===== src/rtl/imem_arbiter.sv =====
// imem_arbiter: shares one single-ported, synchronous-read instruction memory
// between the CPU fetch port (read-only) and the program-loader port (read/write).
// Ties are broken round-robin. Each access takes IDLE -> ISSUE -> WAIT -> DONE,
// so an ack arrives three cycles after the request is sampled in IDLE.
// Optional build macro IMEM_MISALIGN_TRAP_EN: a request with addr[1:0] != 0 is
// answered with ack + err one cycle after it is granted, and never reaches memory.
module imem_arbiter #(
    parameter int ADDR_W = 10
) (
    input  logic              clk,
    input  logic              rst,
    input  logic              f_req,
    input  logic [31:0]       f_addr,
    output logic              f_ack,
    output logic [31:0]       f_rdata,
    input  logic              l_req,
    input  logic              l_we,
    input  logic [31:0]       l_addr,
    input  logic [31:0]       l_wdata,
    output logic              l_ack,
    output logic [31:0]       l_rdata,
    output logic              err,
    output logic              mem_en,
    output logic              mem_we,
    output logic [ADDR_W-1:0] mem_addr,
    output logic [31:0]       mem_wdata,
    input  logic [31:0]       mem_rdata,
    output logic [15:0]       fetch_stall_cnt
);

`ifdef IMEM_MISALIGN_TRAP_EN
    typedef enum logic [2:0] {IDLE, ISSUE, WAIT, DONE, ERR} state_t;
`else
    typedef enum logic [1:0] {IDLE, ISSUE, WAIT, DONE} state_t;
`endif

    state_t            state, state_n;
    logic              gnt_l;      // granted port of the access in flight: 1 = loader
    logic              gnt_we;     // access in flight is a loader write
    logic              last_l;     // most recent grant went to the loader
    logic              sel_l;      // port chosen in IDLE this cycle
    logic              sel_we;
    logic [ADDR_W-1:0] sel_idx;
`ifdef IMEM_MISALIGN_TRAP_EN
    logic [1:0]        sel_lo;
`endif

    // Byte-address bits outside the word index are deliberately ignored, which
    // makes addresses wrap modulo the memory size.
    logic unused_addr_bits;
    assign unused_addr_bits = ^{f_addr[31:ADDR_W+2], l_addr[31:ADDR_W+2],
                                f_addr[1:0], l_addr[1:0]};

    // Round-robin choice: on a tie the port that did not win last time goes.
    always_comb begin
        sel_l   = l_req && (!f_req || !last_l);
        sel_we  = sel_l && l_we;
        sel_idx = sel_l ? l_addr[ADDR_W+1:2] : f_addr[ADDR_W+1:2];
`ifdef IMEM_MISALIGN_TRAP_EN
        sel_lo  = sel_l ? l_addr[1:0] : f_addr[1:0];
`endif
    end

    // State register.
    always_ff @(posedge clk or posedge rst) begin
        if (rst) state <= IDLE;
        else     state <= state_n;
    end

    // Next-state logic; the sequence never depends on req after the grant, so a
    // dropped request still returns to IDLE.
    always_comb begin
        state_n = state;
        case (state)
            IDLE: begin
                if (f_req || l_req) begin
`ifdef IMEM_MISALIGN_TRAP_EN
                    state_n = (sel_lo != 2'b00) ? ERR : ISSUE;
`else
                    state_n = ISSUE;
`endif
                end
            end
            ISSUE:   state_n = WAIT;
            WAIT:    state_n = DONE;
            DONE:    state_n = IDLE;
`ifdef IMEM_MISALIGN_TRAP_EN
            ERR:     state_n = IDLE;
`endif
            default: state_n = IDLE;
        endcase
    end

    // Registered outputs: memory strobe in ISSUE, read-data capture and ack
    // launch in WAIT so the ack is high during DONE.
    always_ff @(posedge clk or posedge rst) begin
        if (rst) begin
            gnt_l     <= 1'b0;
            gnt_we    <= 1'b0;
            last_l    <= 1'b1;
            f_ack     <= 1'b0;
            l_ack     <= 1'b0;
            err       <= 1'b0;
            mem_en    <= 1'b0;
            mem_we    <= 1'b0;
            mem_addr  <= '0;
            mem_wdata <= '0;
            f_rdata   <= '0;
            l_rdata   <= '0;
        end else begin
            f_ack  <= 1'b0;
            l_ack  <= 1'b0;
            err    <= 1'b0;
            mem_en <= 1'b0;
            mem_we <= 1'b0;
            case (state)
                IDLE: begin
                    if (f_req || l_req) begin
                        gnt_l  <= sel_l;
                        gnt_we <= sel_we;
                        last_l <= sel_l;
`ifdef IMEM_MISALIGN_TRAP_EN
                        if (sel_lo != 2'b00) begin
                            f_ack <= !sel_l;
                            l_ack <= sel_l;
                            err   <= 1'b1;
                        end else
`endif
                        begin
                            mem_en   <= 1'b1;
                            mem_we   <= sel_we;
                            mem_addr <= sel_idx;
                            if (sel_we) mem_wdata <= l_wdata;
                        end
                    end
                end
                WAIT: begin
                    if (!gnt_l)       f_rdata <= mem_rdata;
                    else if (!gnt_we) l_rdata <= mem_rdata;
                    f_ack <= !gnt_l;
                    l_ack <= gnt_l;
                end
                default: ;
            endcase
        end
    end

    // Saturating count of cycles the fetch port spent waiting.
    always_ff @(posedge clk or posedge rst) begin
        if (rst)
            fetch_stall_cnt <= '0;
        else if (f_req && !f_ack && fetch_stall_cnt != 16'hFFFF)
            fetch_stall_cnt <= fetch_stall_cnt + 16'd1;
    end

endmodule


===== config.mk =====
export PLATFORM = asap7
export DESIGN_NAME = imem_arbiter
export DESIGN_NICKNAME = d
export VERILOG_FILES = /design/src/rtl/imem_arbiter.sv
export SDC_FILE = /design/constraint.sdc
export NUM_CORES = 1
export LEC_CHECK = 0
export BUFFER_PORTS_ARGS = -buffer_cell BUFx2_ASAP7_75t_R
export CELL_PAD_IN_SITES_DETAIL_PLACEMENT = 1
export CELL_PAD_IN_SITES_GLOBAL_PLACEMENT = 1
export CORE_UTILIZATION = 39
export CORNER = TC
export CTS_CLUSTER_DIAMETER = 50
export DETAILED_ROUTE_END_ITERATION = 16
export PLACE_DENSITY = 0.79
export SYNTH_ARGS = -nofsm -noshare
export SYNTH_HDL_FRONTEND = slang
export SYNTH_SLANG_ARGS = --single-unit

===== constraint.sdc =====
# times in ps, capacitances in fF
create_clock -name clk -period 720 [get_ports clk]
set_input_delay 108 -clock clk [delete_from_list [all_inputs] [get_ports clk]]
set_output_delay 108 -clock clk [all_outputs]
set_load 1 [all_outputs]

# After elaboration in Yosys (flattened, before gate mapping)
# Index checks and enable logic that the tools add are counted.
# word_totals
ff_bits	131
elab_cells	45
# op_classes
addsub	1
eq_ne	5
muxes	9
n_bitwise	2
n_reduce_logical	15
# op_table
operator	count
$add 16x1->16 const B	1
$ne 16x16->1 const B	1
$mux 10	1
$pmux 2 s4	1
$mux 1	6
$reduce_and 3->1	2
$eq 2x2->1 const B	2
$logic_and 1x1->1	4
$logic_not 1->1	4
$reduce_and 2->1	2
$eq 2x1->1 const B	1
$logic_not 2->1	1
$logic_or 1x1->1	2
$mux 2	1
$ne 2x2->1 const B	1
$not 1->1	2

# Logic depth before layout (Yosys ltp)
# Gate-level depths: netlist of run 1.
# depth
word_depth	6
ltp_mapped	8
ltp_nobuf	6

# Worst setup path after synthesis of run 1
# Ideal clock, no wire load.
# synth_timing
kind	input to register
startpoint	input port f_req
endpoint	register mem_wdata[0]
arrival_ps	298.9
path_slack_ps	402.3
cell_stages	8
path_buffers	2
path_cell_list	OR2x2 NAND3x2 INVx3 OA211x2 BUFx6f NAND2x2 BUFx6f OA21x2
# synth_between
elab_chain_len	5
elab_cells_between_ends	6
# synth_rtl
element	line	rtl
from (decl)	12	input logic f_req,
$logic_not 1->1	56	sel_l = l_req && (!f_req || !last_l);
$logic_or 1x1->1	56	
$logic_and 1x1->1	56	
$logic_and 1x1->1	57	sel_we = sel_l && l_we;
$reduce_and 3->1 (no line) (*)	--	
to (signal assigned)	133	if (sel_we) mem_wdata <= l_wdata;
to (decl)	26	output logic [31:0] mem_wdata,
# Mark *: on every way between the ends. The rest lies on a longest branch, timed or not.
# A chain may end at the register's enable or synchronous reset.

# Worst setup path in the final report of run 1
# layout_timing
startpoint	register state[0]
endpoint	register mem_wdata[2]
# layout_between
elab_chain_len	2
# layout_rtl
element	line	rtl
from (decl)	37	state_t state, state_n;
from (signal assigned)	67	else state <= state_n;
$logic_not 2->1	116	case (state)
$reduce_and 3->1 (no line)	--	
# Every way passes these cells.

==> results.cfg, run 1 <==
[sta]
slew_headroom_pct = 19.5
holdWs_ps = 44.9
fin_crit_ps = 441
max_freq_mhz = 2270
slew_viol_final = 0
tightestPinTransition_ps = 258
rsz0062_at_grt = no
hold_viol = 0
clock_skew_ps = 4.95
timing.final.crit_share_pct = 61.3
fin_tns_setup_ps = 0
setup_violations = 0

[synth]
synth_top_area_share_pct = 56.8
synthCells = 583
yosys_warnings = 1
ys_seq_area_share_pct = 56.8
syn_area_per_cell_sq_um = 0.150
yosysUniqueCellTypes = 29
ys_ff_latch = 131
synth_area_leaders = DFFASRHQNx1, OA21x2, INVx1
yosys.area.top_type = DFFASRHQNx1
synth_area_sq_um = 87.5

[route]
drt_pass1_iterations = 3
ant_nets = 0
wl_per_cell_um = 1.92
drc_errors = 0
wl_m2_um = 713
vias_per_cell = 6.04
wl_m3_um = 937
wl_m4_um = 228
drt_iter0_markers = 166
vias = 6287
highest_layer = M5
wirelength_um = 2000

[setup_path]
reg2regPathDepth = 5
setup.worst_path.start_class = flip-flop
max_stage_delay_ps = 94
arrival_ps = 504
timing.rr.end = mem_wdata[2]
r2r-start = state[0]
critical_path_peak_fanout = 35
timing.critical_path.to_type = flip-flop
r2r_slack_ps = 279
crit_required_ps = 783
cp_slowest_cell = NAND2x2
worst-setup-path-type = flip-flop to flip-flop
path_cells = NAND3x2 -> INVx3 -> OA211x2 -> NAND2x2 -> OA21x2

[final_layout]
final_cells = 1041
stdcell_area_sq_um = 115
diodes = 0
final_nets = 1053
final_cell_mix = BUFx2, INVx1, DFFASRHQNx1, TIEHIx1, OA21x2
fin_util_pct = 51.8
final_common_cell = BUFx2
syn_to_final_growth_pct = 31.2
drive_gt1_share_pct = 44.0

[clocking]
cts_root_buffer = BUFx4
numCtsBuffers = 17
cts_max_level = 4
hold_buffers = 0
clk-insertion-delay-late_ps = 83
cts_tree = built
post-cts-setup-buffers = 0
cts.repair.resized = 0
cts_sinks = 131
path_clk_slew_ps = 14
cts_max_path_buffers = 2

[die]
design.core.area_sq_um = 221
start_util_pct = 39.5
num_rows = 55
die_x_um = 17.0
num_io_pins = 260
die_area_sq_um = 288
die-height_um = 17.0

[run_status]
status = complete, no violations

[power_and_ir_drop]
max-vdd-ir-drop_uv = 2310
p_per_area_mw_per_mm2 = 9880
leakage_nw = 75.8

[global_routing]
grt_max_degree = 74
grt_pass1_vias = 6266
grtUsageTotal_pct = 8.57
grt_first_pass_wirelength_um = 3140
grt_overflow = 0

[job]
maxCapViolCount = 0

[placed_design]
io_buffers = 214
placedCellCount = 1011
dp_hpwl_um = 1460
gp_congestion = 0.552
placed_cell_area_sq_um = 110

[worst_hold_path]
min_path_type = input pin to async pin
==> critical path: cells and delay by family (launching register included) <==
kind | cells | cell delay [ps]
DFF | 1 | 84
and+or+nand+nor | 2 | 170
buffers and inverters | 1 | 19
AOI/OAI and AO/OA | 2 | 132
==> power breakdown <==
| group | internal [W] | switching, W |
|---|---|---|
| clock network | 0.000121 | 0.0000912 |
| registers | 0.000375 | 0.0000623 |
| logic | 0.000267 | 0.000217 |
| total | 0.000763 | 0.000370 |
==> synth_stat cells <==
master and instances:
AND3x1 4, OA211x2 11, TIEHIx1 1, NAND2x1 34, XNOR2x2 11, NAND3x2 1, AOI22x1 1, INVx3 1
AO21x1 35, DFFASRHQNx1 131, AOI211x1 10, NAND2x2 1, AND2x2 4, BUFx2 22, INVx1 139, OR5x1 3
NOR2x1 3, OR4x1 8, OR2x2 33, XOR2x2 1, OA21x2 99, BUFx3 3, AND4x1 3, OAI21x1 2
OR3x1 4, BUFx6f 4, AOI21x1 12, AND5x1 1, TIELOx1 1
==> worst max-delay path by stage <==
stage / startpoint / end / slack [ps] / depth (start not counted)
floorplan: rst / last_l / 113 / 1
global placement: l_req / mem_wdata[9] / 205 / 7
detailed placement: l_req / mem_wdata[12] / 202 / 7
CTS: state[0] / mem_wdata[18] / 282 / 5
global route: state[0] / mem_wdata[24] / 258 / 5
finish: state[0] / mem_wdata[2] / 279 / 5
==> logic make-up after synthesis <==
group	share of synthesized area (%)
and+or+nand+nor	10.5
xor gates and xnor gates	2.20
AOI/OAI and AO/OA	20.6
other	0.100
buffers and inverters	9.84
DFF	56.8
==> per-layer routing <==
layer / track usage [%] / up-vias
M2: 18.0 / 3439
M4: 4.88 / 126
M6: 0 / 0
M7: 0 / -
M1: - / 2363
M5: 3.32 / 0
M3: 16.3 / 359
==> cell type report <==
class | instances | area [sq um]
Clock buffer | 20 | 3.98
Clock inverter | 10 | 0.904
Fill cell | 1581 | 107
Inverter | 140 | 6.18
Multi-Input combinational cell | 281 | 29.1
Sequential cell | 131 | 49.7
Tap cell | 110 | 3.21
Tie cell | 132 | 5.77
Timing Repair Buffer | 217 | 15.9
==> registers in the layout, summed over array words and instances (netlist names) <==
signal / flops
gnt_we: 1
gnt_l: 1
last_l: 1
f_rdata: 32
l_rdata: 32
mem_addr: 10
l_ack: 1
mem_wdata: 32
f_ack: 1
mem_we: 1
mem_en: 1
fetch_stall_cnt: 16
state: 2
==> stage by stage <==
step / total power (W) / setup WS [ps]
2_1_floorplan: 0.000776 / 113
3_3_place_gp: 0.000923 / 205
3_5_place_dp: 0.000930 / 202
4_1_cts: 0.00114 / 282
5_1_grt: 0.00118 / 258
6_report: 0.00113 / 279
(Power assumes the default switching activity.)
==> run 2, diff against run 1 <==
- clock period: 720 -> 430 ps (I/O delays scaled with it)
==> run 2 against run 1 <==
  * Die area is the same
  * Count of clock-buffer cells in the layout shrank 1
  * Critical endpoint is now l_rdata[25]
  * Critical path depth is the same
  * Total power grew 67%
  * Clock power grew 63%
  * Non-clock buffer count grew 43
  * Global-route usage is essentially flat
  * Register-to-register slack lost 180 ps
  * Fmax grew 33%
  * Setup slack lost 180 ps
==> results.cfg, run 2 (synthesized netlist as in run 1, its figures left out) <==
[placed_design]
io_buffers = 214
dp_hpwl_um = 1490
gp_congestion = 0.542

[route]
drt_pass1_iterations = 4
drt_iter0_markers = 128
wl_m3_um = 957
vias_per_cell = 6.06
wl_m2_um = 737
wl_m4_um = 232
drc_errors = 0
wl_per_cell_um = 1.88
ant_nets = 0
vias = 6576
wirelength_um = 2040

[power_and_ir_drop]
max-vdd-ir-drop_uv = 4180
leakage_nw = 79.3
p_per_area_mw_per_mm2 = 16000

[setup_path]
worst-setup-path-type = flip-flop to flip-flop
critical_path_peak_fanout = 22
crit_required_ps = 493
timing.critical_path.to_type = flip-flop
r2r-start = state[0]
arrival_ps = 396
worstSetupStartpoint = state[0]
setup.worst_path.start_class = flip-flop

[run_status]
status = complete, no violations

[clocking]
path_clk_slew_ps = 18
post-cts-setup-buffers = 0
cts_max_path_buffers = 2
cts_max_level = 4
cts_sinks = 131
cts_tree = built
numCtsBuffers = 17
clk-insertion-delay-late_ps = 83
cts_root_buffer = BUFx4

[die]
die_area_sq_um = 288
num_rows = 55
start_util_pct = 39.5
die_x_um = 17.0
num_io_pins = 260
die-height_um = 17.0
design.core.area_sq_um = 221

[sta]
clock_skew_ps = 4.85
holdWs_ps = 4.47
fin_tns_setup_ps = 0
tightestPinTransition_ps = 191
setup_violations = 0
fin_crit_ps = 333
max_freq_mhz = 3000
hold_viol = 0
slew_headroom_pct = 40.4
timing.final.crit_share_pct = 77.4
rsz0062_at_grt = no
slew_viol_final = 0

[global_routing]
grt_overflow = 0
grt_pass1_vias = 6234
grt_first_pass_wirelength_um = 3130
grtUsageTotal_pct = 8.58
grt_max_degree = 55

[final_layout]
diodes = 0
final_nets = 1096
fin_util_pct = 53.5
final_common_cell = BUFx2
drive_gt1_share_pct = 46.6
reg_top3 = f_rdata: 32 flops, l_rdata: 32 flops, mem_wdata: 32 flops
final_cell_mix = BUFx2, INVx1, DFFASRHQNx1, TIEHIx1, OA21x2
syn_to_final_growth_pct = 35.4

[worst_hold_path]
min_from = f_addr[8]
min_path_type = input pin to flip-flop

[job]
maxCapViolCount = 0
run 2: cell types whose count changed in the layout (fill, tap and decap cells not counted), sizes merged:
cell	change
BUF	+42
INV	+1
CKINVDC	+2
run 2: worst paths after layout:
check	endpoint	slack, ps	depth (start not counted)
min reg2reg	gnt_we	56	1
min	mem_addr[6]	4	3
max in group asynchronous	l_rdata[11]	295	3
min in group asynchronous	mem_wdata[17]	18	2
max reg2reg	l_rdata[25]	97	5
max	l_rdata[25]	97	5
run 2: metrics by stage:
| stage | std cells | worst slack [ps] | area [sq um] | power [W] |
|---|---|---|---|---|
| 2_1_floorplan | 713 | 115 | 93.2 | 0.00130 |
| 3_3_place_gp | 1017 | 95.1 | 111 | 0.00155 |
| 3_5_place_dp | 1017 | 94.3 | 111 | 0.00156 |
| 4_1_cts | 1049 | 98.0 | 116 | 0.00191 |
| 5_1_grt | 1086 | 80.5 | 118 | 0.00198 |
| 6_report | 1086 | 97.1 | 118 | 0.00190 |
run 2: cell type report:
type                            instances  area, sq um
Timing Repair Buffer                  260         19.3
Clock buffer                           19         3.51
Clock inverter                         13         1.66
Multi-Input combinational cell        281         29.1
Inverter                              140         6.18
Sequential cell                       131         49.7
Tap cell                              110         3.21
Fill cell                            1613          103
Tie cell                              132         5.77
run 2: critical path: stages, from the launching register on:
cell and delay [ps]:
DFFASRHQNx1 82, INVx1 20, OR4x1 105, BUFx6f 57, NAND2x1 18, OA21x2 23
run 2: metal layers:
metal | vias up | GRT usage [%] | part of all wire [%]
M7 | - | 0 | 0
M6 | 0 | 0 | 0
M5 | 0 | 3.42 | 5.6
M4 | 128 | 5.17 | 11
M3 | 423 | 16.0 | 47
M2 | 3574 | 18.0 | 36
M1 | 2451 | - | -
run 2: power by group:
group          internal [W]  total [W]  switching (W)
Combinational      0.000455   0.000822       0.000366
Sequential         0.000627   0.000730       0.000103
Clock              0.000184   0.000345       0.000162
run 2: timing repair:
item | 4_1_cts | 5_1_grt
gates resized for setup | 0 | 0
hold buffers | 0 | 37
setup endpoints to repair | 0 | 0
endpoints found under the hold margin | 0 | 37
==> run 3, diff against run 2 <==
- CORE_UTILIZATION: 39 -> 35
- PLACE_DENSITY: 0.79 -> 0.75
- clock period: 430 -> 290 ps (I/O delays scaled with it)
==> run 3 against run 2 <==
  * Core utilization shrank 1.8 points
  * Setup slack lost 86 ps
  * Clock power grew 56%
  * Critical path type unchanged
  * Via count grew 8.3%
  * Fmax grew 19%
  * Worst hold slack lost 0.85 ps
==> results.cfg, run 3 (synthesized netlist as in run 1, its figures left out) <==
[setup_path]
path_buf_inv = 2
worstSetupStartpoint = state[1]
timing.critical_path.to_type = flip-flop
r2r-start = state[1]
setup.worst_path.start_class = flip-flop
max_stage_delay_ps = 75
cp_top_family = flip-flops
crit_required_ps = 352
worst-setup-path-type = flip-flop to flip-flop
critical_path_peak_fanout = 47
cp_slowest_cell = DFFASRHQNx1
path_cells = BUFx3 -> OR4x1 -> BUFx10 -> NAND2x1 -> OA21x2
arrival_ps = 341

[clocking]
cts_sinks = 131
numCtsBuffers = 17
cts_tree = built
cts_max_level = 4
path_clk_slew_ps = 15
cts_max_path_buffers = 2
cts_root_buffer = BUFx4
clk-insertion-delay-late_ps = 83
cts.repair.resized = 0

[die]
die_area_sq_um = 317
num_io_pins = 260
design.core.area_sq_um = 247
start_util_pct = 35.4
die-height_um = 17.8
num_rows = 58
die_x_um = 17.8

[route]
drc_errors = 0
drt_iter0_markers = 136
drt_pass1_iterations = 4
wirelength_um = 2390
wl_per_cell_um = 1.97
vias = 7123
ant_nets = 0
vias_per_cell = 5.89

[sta]
fin_crit_ps = 279
holdWs_ps = 3.62
max_freq_mhz = 3580
hold_viol = 0
tightestPinTransition_ps = 131
slew_headroom_pct = 59.0
timing.final.crit_share_pct = 96.2
rsz0062_at_grt = no
slew_viol_final = 0
clock_skew_ps = 5.42
setup_violations = 0
fin_tns_setup_ps = 0

[global_routing]
grt_util_m3_pct = 18.7
grt.busiest_layer = M3
m4_usage_pct = 4.59
globalRoutem2Util_pct = 18.0
grtUsageTotal_pct = 8.91
grt_pass1_vias = 7064
grt_first_pass_wirelength_um = 3620
grt_overflow = 0
grt_max_degree = 48

[final_layout]
final_common_cell = BUFx2
seq_area_sq_um = 49.7
stdcell_area_sq_um = 128
drive_gt1_share_pct = 52.3
syn_to_final_growth_pct = 45.9
multi_input_area_sq_um = 29.1
final_nets = 1214
final_cell_mix = BUFx2, INVx1, DFFASRHQNx1, TIEHIx1, OA21x2
diodes = 0
fillCellCount = 1807
reg_top3 = f_rdata: 32 flops, l_rdata: 32 flops, mem_wdata: 32 flops

[placed_design]
dp_hpwl_um = 1560
gp_congestion = 0.542
io_buffers = 214
placed_cell_area_sq_um = 112

[power_and_ir_drop]
p_per_area_mw_per_mm2 = 22900
max-vdd-ir-drop_uv = 6780
leakage_nw = 89.3

[worst_hold_path]
min_path_type = input pin to flip-flop
min_from = f_addr[11]

[job]
maxCapViolCount = 0

[run_status]
status = complete, no violations
[run 3: worst paths after layout]
path | to | slack [ps] | depth (start not counted)
max | l_rdata[18] | 11 | 5
min reg2reg | gnt_we | 56 | 1
max reg2reg | l_rdata[18] | 11 | 5
min in group asynchronous | fetch_stall_cnt[7] | 11 | 4
min | mem_addr[9] | 4 | 4
max in group asynchronous | mem_addr[6] | 164 | 5
[run 3: worst min-delay path, cell delays in order]
cell and delay, ps:
BUFx2 15, BUFx2 18, AOI211x1 15, AOI21x1 9
[run 3: power by group]
part / internal, W / switching (W) / total, W
clock: 0.000309 / 0.000229 / 0.000537
sequential: 0.000930 / 0.000141 / 0.00107
combinational: 0.000719 / 0.000588 / 0.00131
[run 3: timing repair]
action                    4_1_cts  5_1_grt
hold buffers                  113       27
hold endpoints to repair      145       27
setup buffers                   0        0
[run 3: final cells by class]
type,count,area share [%]
well taps,116,2.65
flip-flops and latches,131,38.9
inverters,140,4.86
clock buffers,21,3.23
tie cells,132,4.53
clock inverters,10,0.697
multi-input cells,281,22.8
repair buffers,378,22.3
[run 3: metal layers]
metal / vias to the layer above / wire (um)
M1: 2686 / -
M2: 3876 / 835
M3: 439 / 1220
M4: 122 / 248
M5: 0 / 85
M6: 0 / 0
M7: - / 0
[run 3: stage by stage]
| step | worst slack (ps) | cells | util (%) | total power [W] |
|---|---|---|---|---|
| final | 10.9 | 1209 | 51.7 | 0.00292 |
| after global routing | 1.83 | 1209 | 51.7 | 0.00303 |
| after CTS | 12.1 | 1182 | 50.9 | 0.00292 |
| after detailed placement | 8.25 | 1038 | 45.5 | 0.00235 |
| after global placement | 10.0 | 1038 | 45.5 | 0.00234 |
| after floorplan | 19.2 | 713 | - | 0.00192 |
